### src/rtl/instruction_fetch_unit_pkg.sv
// Shared CPU definitions for the 16-bit MIPS front end: widths, fetch defaults
// and the fetch state encoding.
package instruction_fetch_unit_pkg;

  localparam int unsigned INSTR_W = 16;

  typedef logic [INSTR_W-1:0] word_t;

  localparam word_t RESET_PC_DEF  = 16'h0000;
  localparam word_t HALT_WORD_DEF = 16'hFFFF;
  localparam word_t PC_STEP_DEF   = 16'd2;

  typedef enum logic [0:0] {
    ST_FETCH  = 1'b0,
    ST_HALTED = 1'b1
  } fetch_state_e;

  function automatic word_t sat_inc(word_t v);
    return (v == '1) ? v : v + 16'd1;
  endfunction

endpackage

### src/rtl/instruction_fetch_unit_if.sv
// Instruction-memory request/ready bus between the fetch unit (master) and
// the instruction memory (slave).
interface instruction_fetch_unit_if;
  import instruction_fetch_unit_pkg::*;

  logic  imem_req;
  word_t imem_addr;
  word_t imem_rdata;
  logic  imem_ready;

  modport master (output imem_req, imem_addr, input imem_rdata, imem_ready);
  modport slave  (input imem_req, imem_addr, output imem_rdata, imem_ready);
endinterface

### src/rtl/instruction_fetch_unit.sv
// Fetch stage: owns the PC, fetches 16-bit words over the imem bus and hands
// them to decode with a one-cycle valid strobe until the halt word arrives.
module instruction_fetch_unit
  import instruction_fetch_unit_pkg::*;
#(
  parameter word_t RESET_PC  = RESET_PC_DEF,
  parameter word_t HALT_WORD = HALT_WORD_DEF,
  parameter word_t PC_STEP   = PC_STEP_DEF
) (
  input  logic                      clock,
  input  logic                      reset_n,
  input  logic                      stall,
  input  logic                      branch_taken,
  input  word_t                     branch_target,
  instruction_fetch_unit_if.master  imem,
  output word_t                     PC,
  output word_t                     IR,
  output logic                      ir_valid,
  output logic                      halted,
  output word_t                     instr_count
);

  fetch_state_e state;
  word_t        fetch_pc;
  logic         started;
  logic         accept;

  // started keeps the request low for the first cycle out of reset
  assign imem.imem_addr = fetch_pc;
  assign imem.imem_req  = started && (state == ST_FETCH) && !stall && !branch_taken;
  assign accept         = imem.imem_req && imem.imem_ready;
  assign halted         = (state == ST_HALTED);

  always_ff @(posedge clock or negedge reset_n) begin
    if (!reset_n) begin
      state       <= ST_FETCH;
      fetch_pc    <= RESET_PC;
      started     <= 1'b0;
      PC          <= '0;
      IR          <= '0;
      ir_valid    <= 1'b0;
      instr_count <= '0;
    end else begin
      started  <= 1'b1;
      ir_valid <= accept;
      if (state == ST_FETCH) begin
        if (branch_taken) begin
          fetch_pc <= {branch_target[15:1], 1'b0};
        end else if (accept) begin
          IR          <= imem.imem_rdata;
          PC          <= fetch_pc;
          instr_count <= sat_inc(instr_count);
          // the halt word is delivered but fetch_pc stays on it
          if (imem.imem_rdata == HALT_WORD) state    <= ST_HALTED;
          else                              fetch_pc <= fetch_pc + PC_STEP;
        end
      end
    end
  end

endmodule
### src/flat_wrapper.sv
// flat-port wrapper written by rule: the top's interface ports become plain ports
module instruction_fetch_unit_flat import instruction_fetch_unit_pkg::*;
#(
  parameter word_t RESET_PC  = RESET_PC_DEF,
  parameter word_t HALT_WORD = HALT_WORD_DEF,
  parameter word_t PC_STEP   = PC_STEP_DEF
)
  (clock, reset_n, stall, branch_taken, branch_target, PC, IR, ir_valid, halted, instr_count, imem_imem_req, imem_imem_addr, imem_imem_rdata, imem_imem_ready);
  instruction_fetch_unit_if imem_i ();
  input  logic clock;
  input  logic reset_n;
  input  logic stall;
  input  logic branch_taken;
  input  word_t branch_target;
  output word_t PC;
  output word_t IR;
  output logic ir_valid;
  output logic halted;
  output word_t instr_count;
  output wire logic [$bits(imem_i.imem_req)-1:0] imem_imem_req;
  output wire logic [$bits(imem_i.imem_addr)-1:0] imem_imem_addr;
  input wire logic [$bits(imem_i.imem_rdata)-1:0] imem_imem_rdata;
  input wire logic [$bits(imem_i.imem_ready)-1:0] imem_imem_ready;
  assign imem_imem_req = imem_i.imem_req;
  assign imem_imem_addr = imem_i.imem_addr;
  assign imem_i.imem_rdata = imem_imem_rdata;
  assign imem_i.imem_ready = imem_imem_ready;
  instruction_fetch_unit #(.RESET_PC(RESET_PC), .HALT_WORD(HALT_WORD), .PC_STEP(PC_STEP)) u_core (.clock(clock), .reset_n(reset_n), .stall(stall), .branch_taken(branch_taken), .branch_target(branch_target), .imem(imem_i), .PC(PC), .IR(IR), .ir_valid(ir_valid), .halted(halted), .instr_count(instr_count));
endmodule
### config.mk
export PLATFORM = ihp-sg13g2
export DESIGN_NAME = instruction_fetch_unit_flat
export DESIGN_NICKNAME = d
export VERILOG_FILES = /design/src/rtl/instruction_fetch_unit_pkg.sv /design/src/rtl/instruction_fetch_unit_if.sv /design/src/rtl/instruction_fetch_unit.sv /design/src/flat_wrapper.sv
export SDC_FILE = /design/constraint.sdc
export NUM_CORES = 1
export LEC_CHECK = 0
export ABC_AREA = 0
export ABC_CLOCK_PERIOD_IN_PS = 2000
export BUFFER_PORTS_ARGS = -buffer_cell sg13g2_buf_1
export CELL_PAD_IN_SITES_DETAIL_PLACEMENT = 2
export CELL_PAD_IN_SITES_GLOBAL_PLACEMENT = 2
export CORE_MARGIN = 20
export CORE_UTILIZATION = 37
export CTS_CLUSTER_DIAMETER = 40
export DETAILED_ROUTE_END_ITERATION = 10
export PLACE_DENSITY = 0.95
export SLEW_MARGIN = 20
export SYNTH_ARGS = -nofsm -noshare
export SYNTH_HDL_FRONTEND = slang
export SYNTH_SLANG_ARGS = --single-unit
### constraint.sdc
create_clock -name clock -period 2 [get_ports clock]
set_input_delay 0.1 -clock clock [delete_from_list [all_inputs] [get_ports clock]]
set_output_delay 0.1 -clock clock [all_outputs]
set_load 0.1 [all_outputs]
=== After elaboration in Yosys (flattened, before gate mapping) ===
Index checks and enable logic that the tools add are counted.

* Input port bits: 37
* ROM bits: 0
* Memory bits (writable): 0
* Memories: 0
* Latch bits: 0
* Register bits after elaboration: 67

* Reduce and logical (&&, ||, !) cells: 10
* Divide/modulo/power cells: 0
* $add $sub $neg: 2
* Bitwise gates (word level): 3
* Eq/ne operators: 3
* Multiplexer cells: 7
* Shift-type cells: 0
* Order comparisons: 0
* Multipliers: 0

{| class="wikitable"
|+ Operator list
! operator !! count
|-
| two-way mux 16 bit || 3
|-
| == test 16 bit, second input constant || 2
|-
| adder 16 x 1 -> 16 bit, second input constant || 1
|-
| adder 16 x 2 -> 16 bit, second input constant || 1
|-
| AND reduction 3 bit || 2
|-
| logical AND 1 bit || 4
|-
| two-way mux 1 bit || 4
|-
| AND reduction 4 bit || 1
|-
| inverter 1 bit || 3
|-
| zero test 1 bit || 2
|-
| != test 2 bit, second input constant || 1
|-
| nonzero test 2 bit || 1
|}

=== Longest topological paths before layout ===
Gate-level depths: netlist (run 1).

* Depth in word-level cells: 8
* Depth in mapped cells: 8
* Mapped depth without buffers: 6

=== Least setup slack after synthesis (run 1) ===
Ideal clock, no wire load.

* Path type: register to register
* Start point: register u_core.fetch_pc[1] (netlist: u_core.imem.imem_addr[1])
* End point: register u_core.fetch_pc[15] (netlist: u_core.imem.imem_addr[15])
* Path buffers: 0
* Required time: 1.876 ns
* Clock period less this slack: 1.562 ns
* Slack: 0.438 ns
* Arrival: 1.437 ns
* Stages on the path, launching flop included: 6
* Cell sequence: dfrbpq_1 > nand4_1 > nor4_2 > nand4_1 > nor3_2 > nor4_1

* Word-level cells in the longest chain between the ends: 4

{| class="wikitable"
|+ Ends and longest elaborated chain
! element !! RTL line !! text
|-
| from (decl) || instruction_fetch_unit.sv:24 || <nowiki>word_t fetch_pc;</nowiki>
|-
| from (signal assigned) || instruction_fetch_unit.sv:48 || <nowiki>fetch_pc <= {branch_target[15:1], 1'b0};</nowiki>
|-
| from (signal assigned) || instruction_fetch_unit.sv:55 || <nowiki>else fetch_pc <= fetch_pc + PC_STEP;</nowiki>
|-
| adder 16 x 2 -> 16 bit || instruction_fetch_unit.sv:55 ||
|-
| two-way mux 16 bit || instruction_fetch_unit.sv:54 || <nowiki>if (imem.imem_rdata == HALT_WORD) state <= ST_HALTED;</nowiki>
|-
| two-way mux 16 bit || instruction_fetch_unit.sv:49 || <nowiki>end else if (accept) begin</nowiki>
|-
| two-way mux 16 bit || instruction_fetch_unit.sv:47 || <nowiki>if (branch_taken) begin</nowiki>
|}

Every way passes these cells. The select of a mux whose other input is x is not followed.
A chain may end at the register's enable or synchronous reset.

=== Worst setup path after layout (run 1) ===
* Start point: input imem_imem_rdata[15]
* End point: register u_core.fetch_pc[5] (netlist: u_core.imem.imem_addr[5])

* Word-level cells in the longest chain between the ends: 3

{| class="wikitable"
|+ Ends and longest elaborated chain
! element !! RTL line !! text
|-
| from (decl) || flat_wrapper.sv:22 || <nowiki>input wire logic [$bits(imem_i.imem_rdata)-1:0] imem_imem_rdata;</nowiki>
|-
| == test 16 bit || instruction_fetch_unit.sv:54 ||
|-
| != test 2 bit (no line) || -- ||
|-
| AND reduction 3 bit (no line) || -- ||
|}

Every way passes these cells.

==> results of run 1 <==
-- tightest hold or removal path, stage by stage --
cell	delay (ns)
buf_1	0.05
o21ai_1	0.08
a21oi_1	0.07
-- where the power goes --
part | internal [uW] | switching, uW
Sequential | 2050 | 130
Clock | 625 | 397
Combinational | 219 | 1070
-- worst min-delay path by stage --
stage	from	end	cells after the start
final	branch_target[13]	u_core.imem.imem_addr[13]$_DFFE_PN0P_	3
after global routing	branch_target[10]	u_core.imem.imem_addr[10]$_DFFE_PN0P_	3
after CTS	branch_target[10]	u_core.imem.imem_addr[10]$_DFFE_PN0P_	3
after detailed placement	u_core.PC[12]$_DFFE_PN0P_	u_core.PC[12]$_DFFE_PN0P_	2
after global placement	u_core.PC[8]$_DFFE_PN0P_	u_core.PC[8]$_DFFE_PN0P_	2
after floorplan	reset_n	u_core.IR[0]$_DFFE_PN0P_	0
-- cells in the mapped netlist --
cell and instances:
a21o_1 4, a21oi_1 18, a22oi_1 7, and2_1 1
and3_1 2, and4_1 2, buf_1 9, buf_2 3
buf_4 1, buf_8 1, dfrbpq_1 65, inv_1 15
inv_2 1, mux2_1 27, nand2_1 22, nand2b_1 9
nand3_1 10, nand3b_1 1, nand4_1 11, nor2_1 16
nor2b_1 1, nor3_1 7, nor3_2 2, nor4_1 2
nor4_2 4, o21ai_1 29, or2_1 2, or3_1 2
tiehi 1, tielo 1, xnor2_1 3, xor2_1 4
-- cell families (layout without fill, tap and decap cells) --
| kind of cell | after synthesis | count (layout) | share of synthesized area (%) |
|---|---|---|---|
| AO/OA/AOI/OAI | 58 | 58 | 10.1 |
| XOR/XNOR | 7 | 7 | 1.86 |
| buffers and inverters | 30 | 193 | 4.02 |
| flip-flops | 65 | 65 | 58.3 |
| multiplexers | 27 | 27 | 8.96 |
| other | 2 | 3 | 0.266 |
| AND/OR/NAND/NOR | 94 | 94 | 16.5 |
-- registers in the layout (all words and copies together), names as in the netlist --
signal	count
u_core.halted	1
u_core.ir_valid	1
u_core.imem.imem_addr	15
u_core.started	1
u_core.PC	15
u_core.instr_count	16
u_core.IR	16
-- repair_timing --
action / CTS / global route
hold buffers: 19 / 0
hold endpoints to repair: 19 / 0
resized for setup: 0 / 0
-- final cells by class --
| type | count | area [sq um] |
|---|---|---|
| repair buffers | 145 | 1230 |
| inverters | 16 | 88.9 |
| tie cells | 3 | 21.8 |
| clock inverters | 15 | 81.6 |
| multi-input cells | 186 | 2050 |
| flip-flops and latches | 65 | 3180 |
| clock buffers | 17 | 392 |
| fillers | 893 | 7130 |
-- routing by layer --
layer | part of all wire (%) | routed length [um]
Metal5 | 0 | 0
Metal4 | 0.96 | 141
Metal2 | 59 | 8680
Metal3 | 40 | 5940
-- stage by stage --
stage                     instance area, sq um  total power, uW
after CTS                                 7050             4510
after detailed placement                  6260             3450
after global routing                      7050             4640
after global placement                    6260             3410
after floorplan                           5470             3180
final                                     7050             4480
==> impl_metrics.ini, run 1 <==
[route]
dr.first_iter.drc_count = 132
drtPass1Iterations = 4
detail_route.wl_per_cell_um = 33.0
num_vias = 2680
ant_nets = 0
vias_per_cell = 6.00
drc = 0
drt_wl_total_um = 14800

[timing]
min_period_ns = 1.51
fin_crit_sh_pct = 75.3
timing.final.ws_setup_ns = 0.493
worst_pin_slew_ns = 0.462
maxSlewHeadroom_pct = 81.6
drv_fanout = 1
finClkSkew_ns = 0.00653
finalHoldViolCount = 0
final-setup-viol-count = 0
max_freq_ghz = 0.664
whs_ns = 0.00913
fin_tns_setup_ns = 0
maxSlewViolCount = 0
rsz0062_at_grt = false

[min_path]
hp-class = in2reg

[finish]
fin_nets = 471
area_delta_synth_final_pct = 28.9
layout_commonest_cell = buf_1
fin_cells = 447
num_antenna_cells = 0
layout_common_cells = 123 x buf_1, 65 x dfrbpq_1, 30 x inv_1
final_core_util_pct = 49.7
drive_above_1_share_pct = 6.04

[die]
ios = 104
die_w_um = 162
fp-row-count = 31
dieArea_sq_um = 26100
start_util_pct = 38.6
taps = 0
die_h_um = 162
coreArea_sq_um = 14200

[setup_path]
cp.depth = 9
critPathTopFamily = buffers and inverters
crit_fanout = 8
arrival_ns = 1.71
cpMostUsedCell = buf_1
cp_slowest_cell = dlygate4sd3_1
crit_buf_inv = 4
r2r_slack_ns = 0.51
worstPathCellList = dlygate4sd3_1 > buf_1 > nand4_1 > nor4_2 > o21ai_1 > buf_1 > buf_1 > o21ai_1 > a22oi_1
r2r-start = u_core.halted$_DFF_PN0_
cp-end-kind = flop
critPathLaunch = imem_imem_rdata[15]
r2r_cells = 7
cp.required_ns = 2.20
startpoint_type = input pin
cp-endpoint = u_core.imem.imem_addr[5]$_DFFE_PN0P_
path_class = in2reg
worst_r2r_endpoint = u_core.imem.imem_addr[5]$_DFFE_PN0P_
critical-path-max-stage-delay_ns = 0.35

[logic_synthesis]
yosys.area.top_type = dfrbpq_1
synth.distinct_cells = 32
postSynthCellCount = 283
synth.top_cell.area_share_pct = 58.3
synth-seq-cells = 65
syn_avg_cell_area_sq_um = 19.3
synthTopCellsByArea = dfrbpq_1 58%, mux2_1 9.0%, o21ai_1 4.8%
yosysWarnings = 1
yosysSeqAreaShare_pct = 58.3
syn_area_sq_um = 5460

[cts]
clockRootBuffer = buf_4
cts_setup_buffers = 0
clk_path_buf_depth = 2
cts.sinks = 65
cts_tree = done
clk_pin_slew_ns = 0.03
clock_latency_ns = 0.33
h-tree-depth = 4
cts_buffers = 17

[grt]
grt_max_degree = 17
grt_use_total_pct = 7.79
antenna_found_initial = 0
grt_pass1_vias = 2874
use_metal3_pct = 10.6
grt_pass1_wl_um = 22300
grtUsagemetal2_pct = 22.0
grt.busiest_layer = Metal2
gr-total-overflow = 0
grt_util_metal4_pct = 0

[job]
drv_cap = 0

[placement]
dpl.cell_count = 396
io_buffers = 100
dp_slack_ns = 0.525
gp_congestion = 0.551
dp_hpwl_um = 10900

[run_status]
status = finished with violations
violations = fanout limit

[power_and_ir_drop]
vdd.ir_drop.worst_mv = 7.94
p_per_area_nw_per_um2 = 636
p_leak_uw = 0.479
Note: power is estimated with default switching activity, not from simulation.
==> run 2, diff against run 1 <==
- ABC_CLOCK_PERIOD_IN_PS: 2000 -> 1300
- CORE_UTILIZATION: 37 -> 31
- PLACE_DENSITY: 0.95 -> 0.88
- clock period: 2 -> 1.3 ns (I/O delays scaled with it)
==> run 2 against run 1 <==
The run still ends with fanout limit unresolved. Clock power rose by 56%. Routed wire length is 0.29% higher. Non-clock buffer count increased by 26. Register-to-register slack worse by 0.44 ns. Clock-buffer cell count unchanged. Via count up 1.6%. Sequential share of layout area shrank 1.9 points. Cell count is 5.8% higher. First-iteration DRC count down 22%. Critical path type is now reg2reg. Critical endpoint is now u_core.instr_count[14]$_DFFE_PN0P_.
==> impl_metrics.ini, run 2 (synthesis gave the netlist of run 1 again) <==
[finish]
area_delta_synth_final_pct = 35.8
layout_common_cells = 131 x buf_1, 47 x dfrbpq_1, 30 x inv_1
largestRegisters = u_core.IR: 16 flops, u_core.instr_count: 16 flops
drive_above_1_share_pct = 12.5
seqCellArea_sq_um = 3220
layout_commonest_cell = buf_1
fin_nets = 497
finalInstanceArea_sq_um = 7420
fillers = 1096
final_core_util_pct = 43.6
num_antenna_cells = 0
multi_input_area_sq_um = 2080

[cts]
clock_latency_ns = 0.33
cts_tree = done
cts_buffers = 17
clk_path_buf_depth = 2
h-tree-depth = 4
clockRootBuffer = buf_4
clk_pin_slew_ns = 0.04
cts.sinks = 65

[setup_path]
path_class = reg2reg
critPathTopFamily = simple AND/OR/NAND/NOR gates
r2r_slack_ns = 0.07
r2r_cells = 5
crit_buf_inv = 0
cp_slowest_cell = nand4_1
cp-end-kind = flop
startpoint_type = flop
crit_fanout = 3
critical-path-max-stage-delay_ns = 0.21
worst_r2r_endpoint = u_core.instr_count[14]$_DFFE_PN0P_
worstPathCellList = nand4_1 > or2_1 > nor4_2 > nand2_1 > mux2_1
r2r-start = u_core.instr_count[3]$_DFFE_PN0P_
arrival_ns = 1.45
cp.required_ns = 1.51
cp.depth = 5

[route]
wl_metal4_um = 127
metal2Wirelength_um = 8520
num_vias = 2724
ant_nets = 0
drtPass1Iterations = 4
dr.first_iter.drc_count = 103
drc = 0
detail_route.wl_per_cell_um = 31.3
metal3WireLength_um = 6160
drt_wl_total_um = 14800
vias_per_cell = 5.76

[placement]
dp_hpwl_um = 11100
io_buffers = 100
gp_congestion = 0.529
place_area_sq_um = 6420

[timing]
finalHoldViolCount = 0
finClkSkew_ns = 0.00420
fin_crit_sh_pct = 94.7
drv_fanout = 1
maxSlewHeadroom_pct = 81.5
worst_pin_slew_ns = 0.464
maxSlewViolCount = 0
max_freq_ghz = 0.813
final-setup-viol-count = 0
min_period_ns = 1.23

[die]
ios = 104
dieArea_sq_um = 29900
die_w_um = 173
taps = 0
die_h_um = 173
fp-row-count = 34
start_util_pct = 32.1
coreArea_sq_um = 17000

[power_and_ir_drop]
p_leak_uw = 0.638
vdd.ir_drop.worst_mv = 7.95
p_per_area_nw_per_um2 = 939

[min_path]
hp-class = in2reg
hold_start = branch_target[9]
holdPathEnd = u_core.imem.imem_addr[9]$_DFFE_PN0P_
min_path_cells = 4

[grt]
antenna_found_initial = 0
grt_use_total_pct = 6.62
grt_max_degree = 17
gr-total-overflow = 0
grt_pass1_wl_um = 21800
grt_pass1_vias = 3000

[run_status]
violations = fanout limit
status = finished with violations

[job]
drv_cap = 0
[run 2: cell count changes in the layout (fill, tap and decap cells not counted), moves of 2 or more]
cell,delta
dfrbpq_2,+18
buf_4,+2
buf_1,+8
nor3_1,-2
dlygate4sd3_1,+9
dfrbpq_1,-18
nor3_2,+2
buf_2,+6
[run 2: worst max-delay path by stage]
| stage | startpoint | end |
|---|---|---|
| floorplan | u_core.imem.imem_addr[1]$_DFFE_PN0P_ | u_core.imem.imem_addr[15]$_DFFE_PN0P_ |
| global placement | u_core.halted$_DFF_PN0_ | u_core.PC[9]$_DFFE_PN0P_ |
| detailed placement | u_core.halted$_DFF_PN0_ | u_core.PC[13]$_DFFE_PN0P_ |
| CTS | u_core.halted$_DFF_PN0_ | u_core.PC[13]$_DFFE_PN0P_ |
| global route | u_core.instr_count[1]$_DFFE_PN0P_ | u_core.instr_count[14]$_DFFE_PN0P_ |
| finish | u_core.instr_count[3]$_DFFE_PN0P_ | u_core.instr_count[14]$_DFFE_PN0P_ |
[run 2: stage by stage]
step           worst slack, ns  hold slack [ns]  total power [uW]  TNS [ns]  instances
3_3_place_gp            0.0929            0.269              5300         0        410
4_1_cts                 0.0175          0.00172              7000         0        468
5_1_grt               -0.00430          0.00635              7200  -0.00430        473
2_1_floorplan          -0.0271            0.162              4920   -0.0271        284
6_report                0.0693           0.0114              6970         0        473
3_5_place_dp            0.0213            0.274              5350         0        410
[run 2: where the power goes]
part / switching [uW] / internal [uW] / total, uW
Combinational: 1650 / 374 / 2020
Clock: 627 / 960 / 1590
Sequential: 185 / 3170 / 3360
Total: 2460 / 4510 / 6970
[run 2: routing by layer]
layer   vias up  global-route usage, %  part of all wire, %
Metal5        -                      0                    0
Metal4        0                  0.170                 0.86
Metal3       20                   9.88                   42
Metal2     1287                   17.3                   58
Metal1     1417                      -                    -
[run 2: worst reg2reg max path, stage by stage, from the launching register on]
cell	delay [ns]
dfrbpq_2	0.20
nand4_1	0.21
or2_1	0.20
nor4_2	0.19
nand2_1	0.15
mux2_1	0.16
[run 2: repair_timing]
action                     CTS  global route
gates resized for setup      0             9
hold buffers                26             2
setup buffers                0             3
setup endpoints to repair    0            32
hold endpoints to repair    26             2
[run 2: final cells by class]
type                    count  area share, %
clock inverters            15           1.10
flip-flops and latches     65           43.3
clock buffers              17           5.28
repair buffers            171           20.8
tie cells                   3          0.293
multi-input cells         186           28.0
inverters                  16           1.20
==> run 3, diff against run 2 <==
- HOLD_SLACK_MARGIN: not set -> 0.02
- REMOVE_ABC_BUFFERS: not set -> 1
==> run 3 against run 2 <==
The flow still finishes with violations (fanout limit). Worst setup slack lost 0.016 ns. First-iteration DRC count grew 33%. Sequential share of layout area shrank 0.60 points. Combinational power is 2% higher. Total power grew 0.38%. Global-route usage increased by 0.62 points.
==> impl_metrics.ini, run 3 (synthesis gave the netlist of run 1 again) <==
[placement]
gp_congestion = 0.526
io_buffers = 100
dp_hpwl_um = 11100
dp_slack_ns = 0.00147
dpl.cell_count = 411

[run_status]
status = finished with violations
violations = fanout limit

[grt]
antenna_found_initial = 0
grt_pass1_wl_um = 23400
gr-total-overflow = 0
grt_use_total_pct = 7.24
grt_max_degree = 17
grt_pass1_vias = 3018

[die]
fp-row-count = 34
dieArea_sq_um = 29900
die_w_um = 173
die_h_um = 173
start_util_pct = 32.1
coreArea_sq_um = 17000
ios = 104
taps = 0

[route]
detail_route.wl_per_cell_um = 32.7
metal3WireLength_um = 6380
num_vias = 2808
metal2Wirelength_um = 9190
highest_layer = Metal4
drc = 0
vias_per_cell = 5.83
dr.first_iter.drc_count = 137
ant_nets = 0
drt_wl_total_um = 15800
drtPass1Iterations = 4
wl_metal4_um = 198

[timing]
maxSlewViolCount = 0
finClkSkew_ns = 0.0100
timing.final.ws_setup_ns = 0.0530
final-setup-viol-count = 0
min_period_ns = 1.25
drv_fanout = 1
max_freq_ghz = 0.802
maxSlewHeadroom_pct = 81.8
finalHoldViolCount = 0
worst_pin_slew_ns = 0.456
fin_crit_sh_pct = 95.9
rsz0062_at_grt = true

[job]
drv_cap = 0

[setup_path]
path_class = reg2reg
r2r_cells = 6
crit_fanout = 5
cp-end-kind = flop
cp.required_ns = 1.51
arrival_ns = 1.45
startpoint_type = flop

[power_and_ir_drop]
p_per_area_nw_per_um2 = 939
vdd.ir_drop.worst_mv = 6.68
finalPower_uw = 7000
p_leak_uw = 0.634

[cts]
h-tree-depth = 4
cts.sinks = 65
cts_tree = done
clockRootBuffer = buf_4
clock_latency_ns = 0.34
clk_path_buf_depth = 2
cts_buffers = 17
clk_pin_slew_ns = 0.03

[finish]
fin_nets = 506
final_core_util_pct = 43.8
layout_commonest_cell = buf_1
layout_common_cells = 139 x buf_1, 65 x dfrbpq_1, 32 x dlygate4sd3_1
num_antenna_cells = 0
fillers = 1116
largestRegisters = u_core.IR: 16 flops, u_core.instr_count: 16 flops
area_delta_synth_final_pct = 36.3
drive_above_1_share_pct = 7.05
fin_cells = 482

[min_path]
min_path_cells = 6
hp-class = in2reg
## run 3: changes by cell type in the layout (fill, tap and decap cells not counted), sizes merged
cell / delta
buf: +5
dlygate4sd3: +4
## run 3: area by class of cell
class                           count  area (sq um)  area share [%]
Inverter                           16          88.9            1.19
Clock buffer                       17           392            5.26
Clock inverter                     15          81.6            1.10
Tie cell                            3          21.8           0.292
Multi-Input combinational cell    186          2060            27.6
Timing Repair Buffer              180          1620            21.8
Sequential cell                    65          3180            42.7
## run 3: worst paths after layout
check	from	endpoint	slack (ns)
max	u_core.halted$_DFF_PN0_	u_core.instr_count[3]$_DFFE_PN0P_	0.05
min	imem_imem_ready	u_core.instr_count[4]$_DFFE_PN0P_	0.11
max reg2reg	u_core.halted$_DFF_PN0_	u_core.instr_count[3]$_DFFE_PN0P_	0.05
min reg2reg	u_core.PC[14]$_DFFE_PN0P_	u_core.PC[14]$_DFFE_PN0P_	0.28
max in group asynchronous	reset_n	u_core.imem.imem_addr[11]$_DFFE_PN0P_	0.46
min in group asynchronous	reset_n	u_core.imem.imem_addr[4]$_DFFE_PN0P_	0.30
## run 3: worst max-delay path, stage by stage (launching register included)
cell,delay (ns)
dfrbpq_1,0.17
or2_1,0.13
or3_1,0.18
buf_1,0.14
a21oi_1,0.17
and4_1,0.22
xor2_1,0.11
## run 3: report_power, final
group	switching [uW]	total, uW	internal [uW]
registers	175	3320	3150
logic	1680	2070	382
clock network	644	1610	961
total	2500	7000	4490
## run 3: layer usage
layer / vias up / GRT usage [%]
Metal3: 23 / 9.98
Metal2: 1347 / 20.2
Metal5: - / 0
Metal4: 0 / 0
Metal1: 1438 / -
## run 3: timing repair
action | in CTS | in global routing
gates resized for setup | 0 | 5
setup buffers | 0 | 15
setup endpoints to repair | 0 | 23
endpoints found under the hold margin | 32 | 0
hold buffers | 32 | 0
## run 3: per-stage QoR
stage	TNS, ns	area (sq um)	hold slack (ns)
2_1_floorplan	-34.49	5340	0.162
3_3_place_gp	0	6380	0.267
3_5_place_dp	0	6380	0.273
4_1_cts	0	7380	0.110
5_1_grt	-0.0530	7450	0.113
6_report	0	7450	0.106
